This design was run with modified .lib files in place of the original ASAP7 PDK's. Gate delays, capacitances and power were changed (see the excerpt below), so these are not the results of the original ASAP7. The PDK's .lef, .gds and wire RC files are unchanged.

===== src/rtl/max_tree_stream.sv =====
// Pipelined FANIN-ary max-reduction tree over LANES signed scores, folded into a per-frame running max.
// Define MAXTREE_ARGMAX_EN to build the lane/beat index tracking behind beat_lane and frame_idx.
module max_tree_stream #(
  parameter int  DATA_WIDTH = 18,
  parameter int  LANES      = 64,
  parameter int  FANIN      = 8,
  parameter int  BEAT_WIDTH = 16,
  localparam int LANE_W     = $clog2(LANES),
  localparam int IDX_WIDTH  = LANE_W + BEAT_WIDTH
) (
  input  logic                        clk,
  input  logic                        rst_n,
  input  logic                        in_valid,
  input  logic [DATA_WIDTH*LANES-1:0] in_data,
  input  logic                        in_last,
  input  logic                        clear,
  output logic                        beat_valid,
  output logic [DATA_WIDTH-1:0]       beat_max,
  output logic [LANE_W-1:0]           beat_lane,
  output logic                        frame_valid,
  output logic [DATA_WIDTH-1:0]       frame_max,
  output logic [IDX_WIDTH-1:0]        frame_idx
);

  localparam int STAGES = LANE_W / $clog2(FANIN);
  // All tree stages share one flat node array; stage 1 first, root last.
  localparam int NODES  = (LANES - 1) / (FANIN - 1);
  localparam int ROOT   = NODES - 1;

  function automatic logic signed [DATA_WIDTH-1:0] clamp0(input logic signed [DATA_WIDTH-1:0] v);
    return v[DATA_WIDTH-1] ? '0 : v;
  endfunction

  function automatic int stage_off(input int s);
    int o;
    int n;
    o = 0;
    n = LANES;
    for (int j = 1; j < s; j++) begin
      n = n / FANIN;
      o = o + n;
    end
    return o;
  endfunction

  logic signed [DATA_WIDTH-1:0] tree_val_d [NODES];
  logic signed [DATA_WIDTH-1:0] tree_val_p [NODES];
  logic signed [DATA_WIDTH-1:0] best_v, cand_v;
  logic [STAGES-1:0]            vld_p, last_p;
`ifdef MAXTREE_ARGMAX_EN
  logic [LANE_W-1:0]            tree_lane_d [NODES];
  logic [LANE_W-1:0]            tree_lane_p [NODES];
  logic [LANE_W-1:0]            best_l, cand_l;
`endif

  // Node compares: inputs clamped at 0, strict > so the lower-indexed input keeps ties.
  always_comb begin
    best_v = '0;
    cand_v = '0;
    for (int i = 0; i < NODES; i++) tree_val_d[i] = '0;
`ifdef MAXTREE_ARGMAX_EN
    best_l = '0;
    cand_l = '0;
    for (int i = 0; i < NODES; i++) tree_lane_d[i] = '0;
`endif
    for (int s = 1; s <= STAGES; s++) begin
      for (int n = 0; n < LANES / FANIN; n++) begin
        if (n < LANES / (FANIN ** s)) begin
          for (int k = 0; k < FANIN; k++) begin
            if (s == 1) begin
              cand_v = clamp0(in_data[(n*FANIN+k)*DATA_WIDTH +: DATA_WIDTH]);
`ifdef MAXTREE_ARGMAX_EN
              cand_l = LANE_W'(n*FANIN+k);
`endif
            end else begin
              cand_v = tree_val_p[stage_off(s-1) + n*FANIN + k];
`ifdef MAXTREE_ARGMAX_EN
              cand_l = tree_lane_p[stage_off(s-1) + n*FANIN + k];
`endif
            end
            if (k == 0 || cand_v > best_v) begin
              best_v = cand_v;
`ifdef MAXTREE_ARGMAX_EN
              best_l = cand_l;
`endif
            end
          end
          tree_val_d[stage_off(s) + n] = best_v;
`ifdef MAXTREE_ARGMAX_EN
          tree_lane_d[stage_off(s) + n] = best_l;
`endif
        end
      end
    end
  end

  // Stage registers p0..p(STAGES-1); valid and last ride with their beat.
  always_ff @(posedge clk or negedge rst_n) begin
    if (!rst_n) begin
      for (int i = 0; i < NODES; i++) tree_val_p[i] <= '0;
      vld_p  <= '0;
      last_p <= '0;
    end else begin
      for (int i = 0; i < NODES; i++) tree_val_p[i] <= tree_val_d[i];
      vld_p[0]  <= in_valid & ~clear;
      last_p[0] <= in_last;
      for (int s = 1; s < STAGES; s++) begin
        vld_p[s]  <= vld_p[s-1] & ~clear;
        last_p[s] <= last_p[s-1];
      end
    end
  end

`ifdef MAXTREE_ARGMAX_EN
  always_ff @(posedge clk or negedge rst_n) begin
    if (!rst_n) begin
      for (int i = 0; i < NODES; i++) tree_lane_p[i] <= '0;
    end else begin
      for (int i = 0; i < NODES; i++) tree_lane_p[i] <= tree_lane_d[i];
    end
  end
`endif

  assign beat_valid = vld_p[STAGES-1];
  assign beat_max   = tree_val_p[ROOT];

  logic signed [DATA_WIDTH-1:0] acc_max, frame_max_r, merge_max;
  logic                         start, take, frame_valid_r;

  // A frame's first beat always loads; later beats replace only on a strictly larger max.
  assign take      = start || (tree_val_p[ROOT] > acc_max);
  assign merge_max = take ? tree_val_p[ROOT] : acc_max;

  // Accumulator stage: folds output beats, publishes the frame result on last.
  always_ff @(posedge clk or negedge rst_n) begin
    if (!rst_n) begin
      acc_max       <= '0;
      start         <= 1'b1;
      frame_valid_r <= 1'b0;
      frame_max_r   <= '0;
    end else if (clear) begin
      acc_max       <= '0;
      start         <= 1'b1;
      frame_valid_r <= 1'b0;
    end else begin
      frame_valid_r <= 1'b0;
      if (beat_valid) begin
        acc_max <= merge_max;
        start   <= last_p[STAGES-1];
        if (last_p[STAGES-1]) begin
          frame_valid_r <= 1'b1;
          frame_max_r   <= merge_max;
        end
      end
    end
  end

  assign frame_valid = frame_valid_r;
  assign frame_max   = frame_max_r;

`ifdef MAXTREE_ARGMAX_EN
  logic [BEAT_WIDTH-1:0] beat_cnt;
  logic [IDX_WIDTH-1:0]  acc_idx, frame_idx_r, merge_idx;

  assign merge_idx = take ? {beat_cnt, tree_lane_p[ROOT]} : acc_idx;

  // Beat counter saturates so very long frames keep reporting the last countable beat.
  always_ff @(posedge clk or negedge rst_n) begin
    if (!rst_n) begin
      beat_cnt    <= '0;
      acc_idx     <= '0;
      frame_idx_r <= '0;
    end else if (clear) begin
      beat_cnt <= '0;
      acc_idx  <= '0;
    end else if (beat_valid) begin
      acc_idx <= merge_idx;
      if (last_p[STAGES-1]) begin
        frame_idx_r <= merge_idx;
        beat_cnt    <= '0;
      end else if (beat_cnt != '1) begin
        beat_cnt <= beat_cnt + 1'b1;
      end
    end
  end

  assign beat_lane = tree_lane_p[ROOT];
  assign frame_idx = frame_idx_r;
`else
  assign beat_lane = '0;
  assign frame_idx = '0;
`endif

endmodule

===== config.mk =====
export PLATFORM = asap7
export DESIGN_NAME = max_tree_stream
export DESIGN_NICKNAME = d
export VERILOG_FILES = /design/src/rtl/max_tree_stream.sv
export SDC_FILE = /design/constraint.sdc
export NUM_CORES = 2
export LEC_CHECK = 0
export BUFFER_PORTS_ARGS = -buffer_cell BUFx2_ASAP7_75t_R
export CAP_MARGIN = 20
export CELL_PAD_IN_SITES_DETAIL_PLACEMENT = 0
export CELL_PAD_IN_SITES_GLOBAL_PLACEMENT = 1
export CORE_UTILIZATION = 51
export CORNER = TC
export CTS_BUF_LIST = BUFx2_ASAP7_75t_R BUFx4_ASAP7_75t_R BUFx8_ASAP7_75t_R
export CTS_CLUSTER_SIZE = 30
export DETAILED_ROUTE_END_ITERATION = 8
export PLACE_DENSITY = 0.91
export SLEW_MARGIN = 20
export SYNTH_ARGS = -nofsm -noshare
export SYNTH_HDL_FRONTEND = slang
export SYNTH_SLANG_ARGS = --single-unit
export TC_NLDM_LIB_FILES = /design/modified/asap7sc7p5t_AO_RVT_TT_nldm_211120.lib /design/modified/asap7sc7p5t_INVBUF_RVT_TT_nldm_220122.lib /design/modified/asap7sc7p5t_OA_RVT_TT_nldm_211120.lib /design/modified/asap7sc7p5t_SIMPLE_RVT_TT_nldm_211120.lib /design/modified/asap7sc7p5t_SEQ_RVT_TT_nldm_220123.lib

===== constraint.sdc =====
# times in ps, capacitances in fF
create_clock -name clk -period 5380 [get_ports clk]
set_input_delay 269 -clock clk [delete_from_list [all_inputs] [get_ports clk]]
set_output_delay 269 -clock clk [all_outputs]
set_load 0.5 [all_outputs]

===== asap7_excerpts/config.mk =====
# From asap7/config.mk (excerpt)
# The design's config.mk overrides what is set with ?=.
export DONT_USE_CELLS          = *x1p*_ASAP7* *xp*_ASAP7*
export DONT_USE_CELLS          += SDF* ICG*
export IO_PLACER_H             ?= M4
export IO_PLACER_V             ?= M5
export PLACE_DENSITY ?= 0.60
export MIN_ROUTING_LAYER       ?= M2
export MIN_CLK_ROUTING_LAYER   ?= M4
export MAX_ROUTING_LAYER       ?= M7

===== asap7_excerpts/tech.lef =====
# From asap7/lef/asap7_tech_1x_201209.lef (excerpt)
LAYER M1
  TYPE ROUTING ;
  DIRECTION VERTICAL ;
  PITCH 0.036 ;
  WIDTH 0.018 ;
END M1
LAYER M2
  TYPE ROUTING ;
  DIRECTION HORIZONTAL ;
  WIDTH 0.018 ;
  PITCH 0.045 0.036 ;
END M2
LAYER M3
  TYPE ROUTING ;
  DIRECTION VERTICAL ;
  PITCH 0.036 ;
  WIDTH 0.018 ;
END M3
LAYER M4
  TYPE ROUTING ;
  DIRECTION HORIZONTAL ;
  PITCH 0.048 ;
  WIDTH 0.024 ;
END M4
LAYER M5
  TYPE ROUTING ;
  DIRECTION VERTICAL ;
  PITCH 0.048 ;
  WIDTH 0.024 ;
END M5
LAYER M6
  TYPE ROUTING ;
  DIRECTION HORIZONTAL ;
  PITCH 0.064 ;
  WIDTH 0.032 ;
END M6
LAYER M7
  TYPE ROUTING ;
  DIRECTION VERTICAL ;
  PITCH 0.064 ;
  WIDTH 0.032 ;
  TYPE ROUTING ;
  DIRECTION VERTICAL ;
END M7
# From asap7/lef/asap7sc7p5t_28_R_1x_220121a.lef (excerpt)
SITE asap7sc7p5t
  CLASS CORE ;
  SIZE 0.054 BY 0.270 ;
END asap7sc7p5t

===== asap7_excerpts/setRC.tcl =====
# From asap7/setRC.tcl (excerpt)
# kohm/um and fF/um, for estimates until the routed wires are extracted.
set_layer_rc -layer M2 -resistance 4.62311E-02 -capacitance 1.84542E-01
set_layer_rc -layer M3 -resistance 3.63251E-02 -capacitance 1.53955E-01
set_layer_rc -layer M4 -resistance 2.03083E-02 -capacitance 1.89434E-01
set_layer_rc -layer M5 -resistance 1.93005E-02 -capacitance 1.71593E-01
set_layer_rc -layer M6 -resistance 1.18619E-02 -capacitance 1.76146E-01
set_layer_rc -layer M7 -resistance 1.25311E-02 -capacitance 1.47030E-01
set_wire_rc -signal -resistance 3.23151E-02 -capacitance 1.73323E-01
set_wire_rc -clock -resistance 5.13971E-02 -capacitance 1.44549E-01

===== asap7_excerpts/modified/cells.lib =====
/* modified .lib (not the original values) */
/* An excerpt, not the whole library; the values are the modified ones that the flow read. Cells:
   for some kinds of gate, the type with the most instances after synthesis. It also covers part of
   the worst setup path after layout. Delay tables are given for some arcs of that path, cut to the
   rows and columns near its slews and loads. Where several tables fit an arc's edges, the slowest
   sets its delay; tables that set no delay on this path are left out. Further tables are examples,
   with their first few index points only. Units and nominal conditions, the same in each file, are
   given once. Everything else is left out. */
/* /design/modified/asap7sc7p5t_AO_RVT_TT_nldm_211120.lib (modified) */
library (asap7sc7p5t_AO_RVT_TT_nldm_211120) {
  delay_model : table_lookup;
  capacitive_load_unit (1,ff);
  leakage_power_unit : "1pW";
  time_unit : "1ps";
  voltage_unit : "1V";
  nom_voltage : 0.7;
  lu_table_template (delay_template_7x7_x1) {
    variable_1 : input_net_transition;
    variable_2 : total_output_net_capacitance;
  }
  power_lut_template (power_template_7x7_x1) {
    variable_1 : input_transition_time;
    variable_2 : total_output_net_capacitance;
  }
  cell (AO21x1_ASAP7_75t_R) {
    area : 0.08748;
    leakage_power () {
      value : 103.133;
    }
    pin (Y) {
      direction : output;
      function : "(A1 * A2) + (B)";
      internal_power () {
        related_pin : "B";
        when : "(!A1 * !A2)";
        rise_power (power_template_7x7_x1) {
          index_1 ("5, 10");
          index_2 ("0.72, 1.44");
          values ( \
            "0.0990506, 0.103023", \
            "0.0949738, 0.0987223" \
          );
        }
      }
    }
    pin (A1) {
      direction : input;
      capacitance : 0.611627;
    }
    pin (A2) {
      direction : input;
      capacitance : 0.627022;
    }
    pin (B) {
      direction : input;
      capacitance : 0.627811;
    }
  }
  cell (AO221x1_ASAP7_75t_R) {
    area : 0.1458;
    pin (Y) {
      direction : output;
      function : "(A1 * A2) + (B1 * B2) + (C)";
      timing () {
        related_pin : "C";
        timing_sense : positive_unate;
        timing_type : combinational;
        when : "(A1 * !A2 * B1 * !B2)";
        cell_fall (delay_template_7x7_x1) {
          index_1 ("10, 20");
          index_2 ("1.44, 2.88");
          values ( \
            "37.5905, 44.14", \
            "40.3116, 46.8509" \
          );
        }
      }
    }
    pin (A1) {
      direction : input;
      capacitance : 0.519101;
    }
    pin (A2) {
      direction : input;
      capacitance : 0.481367;
    }
    pin (B1) {
      direction : input;
      capacitance : 0.56962;
    }
    pin (B2) {
      direction : input;
      capacitance : 0.533449;
    }
    pin (C) {
      direction : input;
      capacitance : 0.529824;
    }
  }
}
/* /design/modified/asap7sc7p5t_INVBUF_RVT_TT_nldm_220122.lib (modified) */
library (asap7sc7p5t_INVBUF_RVT_TT_nldm_211120) {
  lu_table_template (delay_template_7x7_x1) {
    variable_1 : input_net_transition;
    variable_2 : total_output_net_capacitance;
  }
  cell (BUFx2_ASAP7_75t_R) {
    area : 0.0729;
    leakage_power () {
      value : 110.505;
    }
    pin (Y) {
      direction : output;
      function : "A";
      timing () {
        related_pin : "A";
        timing_sense : positive_unate;
        timing_type : combinational;
        cell_rise (delay_template_7x7_x1) {
          index_1 ("5, 10, 20");
          index_2 ("5.76, 11.52, 23.04, 46.08");
          values ( \
            "34.2385, 49.1721, 78.655, 137.483", \
            "36.6114, 51.456, 80.9065, 139.742", \
            "40.6803, 55.5215, 85.0328, 143.869" \
          );
        }
      }
    }
    pin (A) {
      direction : input;
      capacitance : 0.59305;
    }
  }
  cell (INVx1_ASAP7_75t_R) {
    area : 0.04374;
    leakage_power () {
      value : 22.5099;
    }
    pin (Y) {
      direction : output;
      function : "!A";
    }
    pin (A) {
      direction : input;
      capacitance : 0.508341;
    }
  }
  cell (INVx5_ASAP7_75t_R) {
    area : 0.10206;
    pin (Y) {
      direction : output;
      function : "!A";
      timing () {
        related_pin : "A";
        timing_sense : negative_unate;
        timing_type : combinational;
        cell_fall (delay_template_7x7_x1) {
          index_1 ("40, 80, 160, 320");
          index_2 ("5.76, 11.52, 23.04");
          values ( \
            "14.6886, 20.4289, 28.9595", \
            "19.2869, 27.2231, 39.0212", \
            "25.3336, 36.1537, 52.5063", \
            "32.6136, 47.587, 69.833" \
          );
        }
      }
    }
    pin (A) {
      direction : input;
      capacitance : 2.38414;
    }
  }
}
/* /design/modified/asap7sc7p5t_OA_RVT_TT_nldm_211120.lib (modified) */
library (asap7sc7p5t_OA_RVT_TT_nldm_211120) {
  lu_table_template (delay_template_7x7_x1) {
    variable_1 : input_net_transition;
    variable_2 : total_output_net_capacitance;
  }
  cell (OA21x2_ASAP7_75t_R) {
    area : 0.10206;
    leakage_power () {
      value : 160.04;
    }
    pin (Y) {
      direction : output;
      function : "(A1 * B) + (A2 * B)";
    }
    pin (A1) {
      direction : input;
      capacitance : 0.504762;
    }
    pin (A2) {
      direction : input;
      capacitance : 0.532251;
    }
    pin (B) {
      direction : input;
      capacitance : 0.521115;
    }
  }
  cell (OAI21x1_ASAP7_75t_R) {
    area : 0.11664;
    pin (Y) {
      direction : output;
      function : "(!A1 * !A2) + (!B)";
      timing () {
        related_pin : "A1";
        timing_sense : negative_unate;
        timing_type : combinational;
        cell_fall (delay_template_7x7_x1) {
          index_1 ("80, 160, 320");
          index_2 ("11.52, 23.04, 46.08");
          values ( \
            "58.1279, 92.0385, 159.076", \
            "73.5793, 111.136, 178.93", \
            "95.7893, 142.312, 218.41" \
          );
        }
      }
    }
    pin (A1) {
      direction : input;
      capacitance : 1.01228;
    }
    pin (A2) {
      direction : input;
      capacitance : 0.866772;
    }
    pin (B) {
      direction : input;
      capacitance : 1.13813;
    }
  }
}
/* /design/modified/asap7sc7p5t_SIMPLE_RVT_TT_nldm_211120.lib (modified) */
library (asap7sc7p5t_SIMPLE_RVT_TT_nldm_211120) {
  lu_table_template (delay_template_7x7_x1) {
    variable_1 : input_net_transition;
    variable_2 : total_output_net_capacitance;
  }
  power_lut_template (power_template_7x7_x1) {
    variable_1 : input_transition_time;
    variable_2 : total_output_net_capacitance;
  }
  cell (AND2x2_ASAP7_75t_R) {
    area : 0.08748;
    leakage_power () {
      value : 76.3909;
    }
    pin (Y) {
      direction : output;
      function : "(A * B)";
      internal_power () {
        related_pin : "B";
        rise_power (power_template_7x7_x1) {
          index_1 ("5, 10, 20");
          index_2 ("1.44, 2.88, 5.76");
          values ( \
            "0.0980543, 0.102493, 0.107039", \
            "0.0961604, 0.100551, 0.1052", \
            "0.0927489, 0.0952969, 0.0993518" \
          );
        }
      }
    }
    pin (A) {
      direction : input;
      capacitance : 0.488159;
    }
    pin (B) {
      direction : input;
      capacitance : 0.531585;
    }
  }
  cell (AND3x1_ASAP7_75t_R) {
    area : 0.08748;
    pin (Y) {
      direction : output;
      function : "(A * B * C)";
      timing () {
        related_pin : "C";
        timing_sense : positive_unate;
        timing_type : combinational;
        cell_rise (delay_template_7x7_x1) {
          index_1 ("80, 160");
          index_2 ("0.72, 1.44");
          values ( \
            "37.0542, 41.388", \
            "44.0427, 48.603" \
          );
        }
      }
    }
    pin (A) {
      direction : input;
      capacitance : 0.595653;
    }
    pin (B) {
      direction : input;
      capacitance : 0.558545;
    }
    pin (C) {
      direction : input;
      capacitance : 0.557813;
    }
  }
  cell (MAJx2_ASAP7_75t_R) {
    area : 0.13122;
    leakage_power () {
      value : 125.85;
    }
    pin (Y) {
      direction : output;
      function : "(A * B) + (A * C) + (B * C)";
      timing () {
        related_pin : "A";
        timing_sense : positive_unate;
        timing_type : combinational;
        cell_rise (delay_template_7x7_x1) {
          index_1 ("5, 10");
          index_2 ("1.44, 2.88, 5.76");
          values ( \
            "20.7162, 24.3922, 30.6338", \
            "22.1264, 25.7951, 32.0364" \
          );
        }
      }
    }
    pin (A) {
      direction : input;
      capacitance : 0.699213;
    }
    pin (B) {
      direction : input;
      capacitance : 1.31942;
    }
    pin (C) {
      direction : input;
      capacitance : 1.12204;
    }
  }
  cell (NAND2x1_ASAP7_75t_R) {
    area : 0.08748;
    leakage_power () {
      value : 74.8131;
    }
    pin (Y) {
      direction : output;
      function : "(!A) + (!B)";
      internal_power () {
        related_pin : "B";
        rise_power (power_template_7x7_x1) {
          index_1 ("5, 10, 20");
          index_2 ("0.72, 1.44, 2.88");
          values ( \
            "0.188078, 0.19556, 0.201619", \
            "0.180679, 0.186541, 0.193321", \
            "0.173359, 0.177819, 0.184575" \
          );
        }
      }
    }
    pin (A) {
      direction : input;
      capacitance : 0.851557;
    }
    pin (B) {
      direction : input;
      capacitance : 0.851685;
    }
  }
  cell (NAND2x2_ASAP7_75t_R) {
    area : 0.1458;
    pin (Y) {
      direction : output;
      function : "(!A) + (!B)";
      timing () {
        related_pin : "A";
        timing_sense : negative_unate;
        timing_type : combinational;
        cell_rise (delay_template_7x7_x1) {
          index_1 ("20, 40, 80");
          index_2 ("1.44, 2.88, 5.76, 11.52, 23.04");
          values ( \
            "20.4964, 24.4839, 32.142, 47.2222, 77.2804", \
            "27.7594, 33.1213, 42.0328, 57.2716, 86.9357", \
            "37.8629, 45.4325, 57.4387, 76.3957, 107.063" \
          );
        }
      }
    }
    pin (A) {
      direction : input;
      capacitance : 1.65296;
    }
    pin (B) {
      direction : input;
      capacitance : 1.75399;
    }
  }
  cell (NOR2x1_ASAP7_75t_R) {
    area : 0.08748;
    leakage_power () {
      value : 59.0852;
    }
    pin (Y) {
      direction : output;
      function : "(!A * !B)";
    }
    pin (A) {
      direction : input;
      capacitance : 0.821115;
    }
    pin (B) {
      direction : input;
      capacitance : 0.834088;
    }
  }
  cell (NOR3x1_ASAP7_75t_R) {
    area : 0.16038;
    pin (Y) {
      direction : output;
      function : "(!A * !B * !C)";
      timing () {
        related_pin : "C";
        timing_sense : negative_unate;
        timing_type : combinational;
        cell_rise (delay_template_7x7_x1) {
          index_1 ("20, 40, 80");
          index_2 ("0.72, 1.44, 2.88");
          values ( \
            "20.3775, 24.2626, 31.6882", \
            "24.3075, 28.7021, 36.8295", \
            "29.1456, 34.4497, 43.9405" \
          );
        }
      }
    }
    pin (A) {
      direction : input;
      capacitance : 1.07899;
    }
    pin (B) {
      direction : input;
      capacitance : 1.04813;
    }
    pin (C) {
      direction : input;
      capacitance : 1.01286;
    }
  }
  cell (OR3x1_ASAP7_75t_R) {
    area : 0.08748;
    leakage_power () {
      value : 84.9564;
    }
    pin (Y) {
      direction : output;
      function : "(A) + (B) + (C)";
    }
    pin (A) {
      direction : input;
      capacitance : 0.490952;
    }
    pin (B) {
      direction : input;
      capacitance : 0.459041;
    }
    pin (C) {
      direction : input;
      capacitance : 0.459279;
    }
  }
  cell (OR4x1_ASAP7_75t_R) {
    area : 0.10206;
    pin (Y) {
      direction : output;
      function : "(A) + (B) + (C) + (D)";
      timing () {
        related_pin : "B";
        timing_sense : positive_unate;
        timing_type : combinational;
        cell_fall (delay_template_7x7_x1) {
          index_1 ("20, 40");
          index_2 ("2.88, 5.76");
          values ( \
            "52.5365, 64.5759", \
            "57.6239, 69.6499" \
          );
        }
      }
    }
    pin (A) {
      direction : input;
      capacitance : 0.494825;
    }
    pin (B) {
      direction : input;
      capacitance : 0.45804;
    }
    pin (C) {
      direction : input;
      capacitance : 0.454655;
    }
    pin (D) {
      direction : input;
      capacitance : 0.470803;
    }
  }
  cell (TIEHIx1_ASAP7_75t_R) {
    area : 0.04374;
    leakage_power () {
      value : 0.482258;
    }
    pin (H) {
      direction : output;
      function : "1";
    }
  }
  cell (XNOR2x2_ASAP7_75t_R) {
    area : 0.16038;
    leakage_power () {
      value : 175.037;
    }
    pin (Y) {
      direction : output;
      function : "(A * B) + (!A * !B)";
      timing () {
        related_pin : "A";
        timing_sense : negative_unate;
        timing_type : combinational;
        when : "!B";
        cell_fall (delay_template_7x7_x1) {
          index_1 ("20, 40, 80");
          index_2 ("1.44, 2.88");
          values ( \
            "57.8088, 63.2323", \
            "64.8004, 70.2312", \
            "74.5878, 79.998" \
          );
        }
      }
    }
    pin (A) {
      direction : input;
      capacitance : 0.982382;
    }
    pin (B) {
      direction : input;
      capacitance : 0.949751;
    }
  }
}
/* /design/modified/asap7sc7p5t_SEQ_RVT_TT_nldm_220123.lib (modified) */
library (asap7sc7p5t_SEQ_RVT_TT_nldm_220123) {
  lu_table_template (delay_template_7x7) {
    variable_1 : input_net_transition;
    variable_2 : total_output_net_capacitance;
  }
  cell (DFFASRHQNx1_ASAP7_75t_R) {
    area : 0.37908;
    leakage_power () {
      value : 207.76;
    }
    pin (QN) {
      direction : output;
      function : "IQN";
      timing () {
        related_pin : "CLK";
        timing_sense : non_unate;
        timing_type : rising_edge;
        cell_rise (delay_template_7x7) {
          index_1 ("5, 10, 20");
          index_2 ("0.72, 1.44");
          values ( \
            "49.2346, 54.2137", \
            "50.8903, 55.8678", \
            "54.1115, 59.1056" \
          );
        }
      }
    }
    pin (CLK) {
      direction : input;
      capacitance : 0.374948;
    }
    pin (D) {
      direction : input;
      capacitance : 0.45496;
    }
    pin (RESETN) {
      direction : input;
      capacitance : 0.59923;
    }
    pin (SETN) {
      direction : input;
      capacitance : 0.874355;
    }
    ff (IQN,IQNN) {
      clear : "!SETN";
      clocked_on : "CLK";
      next_state : "!D";
      preset : "!RESETN";
    }
  }
}

(results with the modified .lib)
; Cells and area after synthesis, for the excerpt's cell types
[synth_cell_usage]
columns = cell, count, total_area_um2
row1 = NAND2x1, 1271, 111.187
row2 = AND2x2, 1202, 105.151
row3 = AO21x1, 1090, 95.353
row4 = INVx1, 870, 38.054
row5 = OA21x2, 610, 62.257
row6 = BUFx2, 535, 39.002
row7 = OR3x1, 482, 42.165
row8 = AND3x1, 457, 39.978
row9 = NOR2x1, 372, 32.543
row10 = OR4x1, 357, 36.435
row11 = AO221x1, 318, 46.364
row12 = OAI21x1, 289, 33.709
row13 = XNOR2x2, 261, 41.859
row14 = DFFASRHQNx1, 193, 73.162
row15 = MAJx2, 181, 23.751
row16 = NOR3x1, 122, 19.566
row17 = NAND2x2, 12, 1.750
row18 = INVx5, 1, 0.102
row19 = TIEHIx1, 1, 0.044
row20 = other types (43), 3177, 430.489
row21 = all cells, 11801, 1272.921

; Slew, load and delay along the final worst setup path
; Extracted parasitics: loads include the wires, and delays are computed at the effective capacitance, not at the whole load.
[layout_launch]
kind = input to register
port_arrival_ps = 269.0
[layout_path_arcs]
columns = cell, arc, edges, input_wire_delay_ps, input_slew_ps, output_load_fF, cell_delay_ps, out_arrival_ps
row1 = BUFx2, A->Y, rise->rise, 0.0, 0.1, 16.27, 57.3, 326.4
row2 = INVx5, A->Y, rise->fall, 1.7, 102.7, 21.77, 37.2, 365.2
row3 = NAND2x2, A->Y, fall->rise, 1.6, 60.3, 2.35, 36.9, 403.7
row4 = XNOR2x2, A->Y, rise->fall, 0.1, 37.2, 0.63, 60.8, 464.7
row5 = OR4x1, A->Y, fall->fall, 0.1, 13.7, 1.99, 43.5, 508.2
row6 = OR4x1, C->Y, fall->fall, 0.3, 25.7, 8.20, 75.7, 584.2
row7 = NAND2x2, A->Y, fall->rise, 1.1, 73.4, 16.81, 86.0, 671.2
row8 = OAI21x1, A1->Y, rise->fall, 3.1, 121.4, 17.88, 84.6, 758.9
row9 = AO21x2, A1->Y, fall->fall, 3.7, 148.4, 4.32, 68.5, 831.1
row10 = XNOR2x2, B->Y, fall->fall, 0.7, 27.7, 0.61, 44.3, 876.0
row11 = OR4x1, D->Y, fall->fall, 0.0, 15.7, 1.31, 45.9, 921.9
row12 = OR4x1, B->Y, fall->fall, 0.1, 20.0, 4.00, 57.0, 979.0
row13 = [25 not listed], --, --, --, --, --, --, --
row14 = AOI21x1, B->Y, fall->rise, 0.4, 39.9, 0.57, 20.0, 2512.7
row15 = OR4x1, D->Y, rise->rise, 0.0, 21.9, 4.90, 40.6, 2553.3
row16 = AO31x2, A1->Y, rise->rise, 0.6, 52.4, 28.75, 94.5, 2648.3
row17 = NOR3x1, C->Y, rise->fall, 2.5, 153.3, 2.25, 68.0, 2718.9
row18 = AO21x1, B->Y, fall->fall, 0.1, 67.6, 0.59, 35.9, 2754.9
row19 = AO32x1, B1->Y, fall->fall, 0.0, 13.1, 1.18, 35.9, 2790.8
row20 = AO221x1, C->Y, fall->fall, 0.1, 19.6, 1.47, 40.3, 2831.2
row21 = NOR3x1, C->Y, fall->rise, 0.2, 20.2, 2.07, 27.5, 2858.8
row22 = OA31x2, A1->Y, rise->rise, 0.2, 34.0, 1.52, 38.1, 2897.1
row23 = OA21x2, A2->Y, rise->rise, 0.1, 14.4, 18.01, 58.4, 2955.6
row24 = AND3x1, C->Y, rise->rise, 3.8, 91.9, 0.70, 37.9, 2997.3
row25 = OR2x2, B->Y, rise->rise, 0.1, 18.9, 0.78, 22.9, 3020.3
[layout_capture]
arrival_time_ps = 3020.4
t_required_ps = 5455.1
setup_slack_ps = 2434.7

(results with the modified .lib)
==> summary.md <==
| Metric | Value |
|---|---|
| First-pass GRT wire length | 57.6 mm |
| H-tree depth | 4 |
| Status | complete, no violations |
| Slew HR | a little under a quarter |
| Worst-skew pair later-pin latency | about 100 ps |
| Ys flop type | DFFASRHQNx1 |
| Pre-CTS setup slack | roughly 2300 ps |
| P_leak | about 770 nW |
| Arr. time, crit path | between 3000 and 4000 ps |
| Worst Hold Depth | 1 |
| DRC violation count after routing | 0 |
| Max cap viols | 0 |
| Vias in the first global route | 107000 |
| Critical path class | input pin to register |
| Hold Vio Cnt, Final | 0 |
| F_max | ~340 MHz |
| Synth cell types | 62 |
| Clock slew at reported path FFs | about 23 ps |
| CTS Buf Count | 17 |
| Worst-Margin Slew | about 250 ps |
| Clock tree buffer depth | 2 |
| GRT Util Overall | 16.2% |
| Synth Register Bits | 193 |
| Port Buffers | between 1000 and 1500 |
| Synth warnings | 1 |
| Dpl hpwl | between 30 and 40 mm |
| First drt pass iteration count | 5 |
| Design area | roughly 0.0013 mm^2 |
| Hold-fix buffer count after cts | 0 |
| CP most frequent cell | OR4x1 |
| Io pins | 1223 |
| Setup ws final | around 2400 ps |
| Worst Hold Class | register to register |
| Drt first-iter violations | 3596 |
| Die X | just over 50 um |
| Mean area per synthesized cell | 0.108 um^2 |
| Vias | ~120k |
| Die Span Y | a little over 50 um |
| Post-synthesis async set-or-reset flop share | 100% |
| Root Buffer | BUFx8 |
| Peak VDD IR | between 2 and 2.5 mV |
| Crit share post-route | between 50% and 60% |
| Die area | roughly 0.0027 mm^2 |
| Layout Utilization | around 54% |
| Min cycle time layout | between 2000 and 3000 ps |
| Diodes inserted | 0 |
| Clock Skew | 8.58 ps |
| Final #Nets | 13700 |
| Largest net degree at the start of global routing | 81 |
| Worst setup EP type | register |
| Area after DPL | roughly 0.0013 mm^2 |
| Layout cell share with drive strength beyond 1 | 39.0% |
| Mapped Area | about 0.0013 mm^2 |
| Final hold slack | ~45 ps |
| CTS-repair resized insts | 0 |
| TNS Setup | 0 ps |
| Core ar. | around 0.0025 mm^2 |
| Vias/cell | approximately 9.4 |
| Critical-path top delay cell | NAND2x2 |
| Post-Place Cells | between 10000 and 15000 |
| PwrDens | 1240 mW/mm^2 |
| Fillcell total | 13400 |
| GPL Wtd Cong | around 0.66 |
| Crit path max fanout | 34 |
| Sink Count | ~190 |
| Grt ovf | 0 |
| Final Total Pwr | ~1.7 mW |
| Setup Buffers After CTS | 0 |
| Unrepaired setup endpoints after global routing | false |
| Finished Layout Cells | about 13000 |
| Initial Utilization | about half |
| WL/cell | between 2 and 3 um |
| Slowest Stage Delay on Critical Path | 124 ps |
| Sequential area share after synthesis | around 5.7% |
| Final wirelength | roughly 40 mm |
| Setup violators final | 0 |
| Area delta synth->final | 4.99% |
| Max Transition Viols Final | 0 |
| Register-to-Register Path Depth | 44 |
| Req. time, crit path | 5455 ps |
| CTS tree | built |
| Row count | between 150 and 200 |
| Post-Synthesis Cells | roughly 12000 |
| Post-DRT Antenna Nets | 0 |
| Startpoint Class | input pin |
==> cells by family (layout without fill, tap and decap cells) <==
kind of cell	count (synthesis)	count (layout)	synth area share (%)
flops	193	193	5.75
xor+xnor	325	325	4.10
other cells	2	223	0.00687
fa+ha+maj	181	181	1.87
buf+inv	1604	2157	7.58
simple gates	5105	5105	37.6
compound gates	4391	4391	43.1
==> layout by cell type (no fill, tap or decap), types with 261 or more instances in the layout <==
cell and n:
AND2x2 1202, AND3x1 457, AND4x1 294, AO21x1 1088, AO221x1 318, AOI21x1 353
BUFx2 1191, INVx1 870, NAND2x1 1271, NOR2x1 372, OA211x2 558, OA21x2 610
OAI21x1 289, OR3x1 482, OR4x1 357, XNOR2x2 261
==> report_power, final <==
group | switching, mW | internal [mW]
logic | 0.909 | 0.647
clock network | 0.0153 | 0.00831
registers | 0.0285 | 0.0535
total | 0.953 | 0.709
==> synth_stat cells (89+ instances only) <==
| cell | n | area (um^2) |
|---|---|---|
| NAND2x1 | 1271 | 111 |
| AND2x2 | 1202 | 105 |
| AO21x1 | 1090 | 95.4 |
| INVx1 | 870 | 38.1 |
| OA21x2 | 610 | 62.3 |
| OA211x2 | 558 | 65.1 |
| BUFx2 | 535 | 39.0 |
| OR3x1 | 482 | 42.2 |
| AND3x1 | 457 | 40.0 |
| NOR2x1 | 372 | 32.5 |
| OR4x1 | 357 | 36.4 |
| AOI21x1 | 353 | 41.2 |
| AO221x1 | 318 | 46.4 |
| AND4x1 | 294 | 30.0 |
| OAI21x1 | 289 | 33.7 |
| XNOR2x2 | 261 | 41.9 |
| OR2x2 | 259 | 22.7 |
| AOI211x1 | 213 | 37.3 |
| DFFASRHQNx1 | 193 | 73.2 |
| MAJx2 | 181 | 23.8 |
| AO211x2 | 180 | 42.0 |
| BUFx3 | 144 | 12.6 |
| AO32x1 | 139 | 16.2 |
| NOR3x1 | 122 | 19.6 |
| AOI22x1 | 105 | 15.3 |
| NAND3x1 | 99 | 15.9 |
| AO22x1 | 96 | 12.6 |
| OR5x1 | 92 | 10.7 |
| AOI221x1 | 89 | 18.2 |
==> flip-flops by register name, summed over array words and instances (netlist names) <==
signal	flops
frame_max	17
acc_max	17
vld_p	2
beat_max	17
frame_valid	1
tree_val_p	119
last_p	2
start	1
cand_v	17
==> metal layers <==
metal | global-route usage (%) | part of all wire (%) | up-vias | wire, um
M7 | 0 | 0 | - | 0
M6 | 0.0887 | 0.12 | 4 | 45
M5 | 5.55 | 5.8 | 36 | 2270
M4 | 5.70 | 15 | 1373 | 5640
M3 | 32.2 | 47 | 10500 | 18200
M2 | 35.5 | 33 | 65600 | 12700
M1 | - | - | 45400 | -
==> area by class of cell <==
type / count / area, um^2 / share of cell area (%)
Multi-Input combinational cell: 10000 / 1100 / 82.5
Timing Repair Buffer: 1246 / 92.9 / 6.95
Sequential cell: 193 / 73.2 / 5.47
Inverter: 880 / 38.7 / 2.90
Tap cell: 461 / 13.4 / 1.01
Tie cell: 223 / 9.75 / 0.730
Clock buffer: 17 / 2.97 / 0.223
Clock inverter: 14 / 2.29 / 0.171
==> path summary, 6_finish.rpt <==
| check | start | endpoint | slack [ps] |
|---|---|---|---|
| setup / recovery | in_data[323] | tree_val_p[114] | 2435 |
| hold / removal | last_p[0] | last_p[1] | 45 |
| setup reg to reg | tree_val_p[160] | beat_max[6] | 2520 |
| hold reg to reg | last_p[0] | last_p[1] | 45 |
| max in group asynchronous | rst_n | tree_val_p[50] | 4918 |
| min in group asynchronous | rst_n | last_p[0] | 190 |
==> critical path: cells and delay by family <==
kind | cells | cell delay, ps
AOI/OAI and AO/OA | 18 | 874
xor gates and xnor gates | 3 | 175
buffers and inverters | 7 | 346
and+or+nand+nor | 21 | 1302
(Power assumes the default switching activity.)
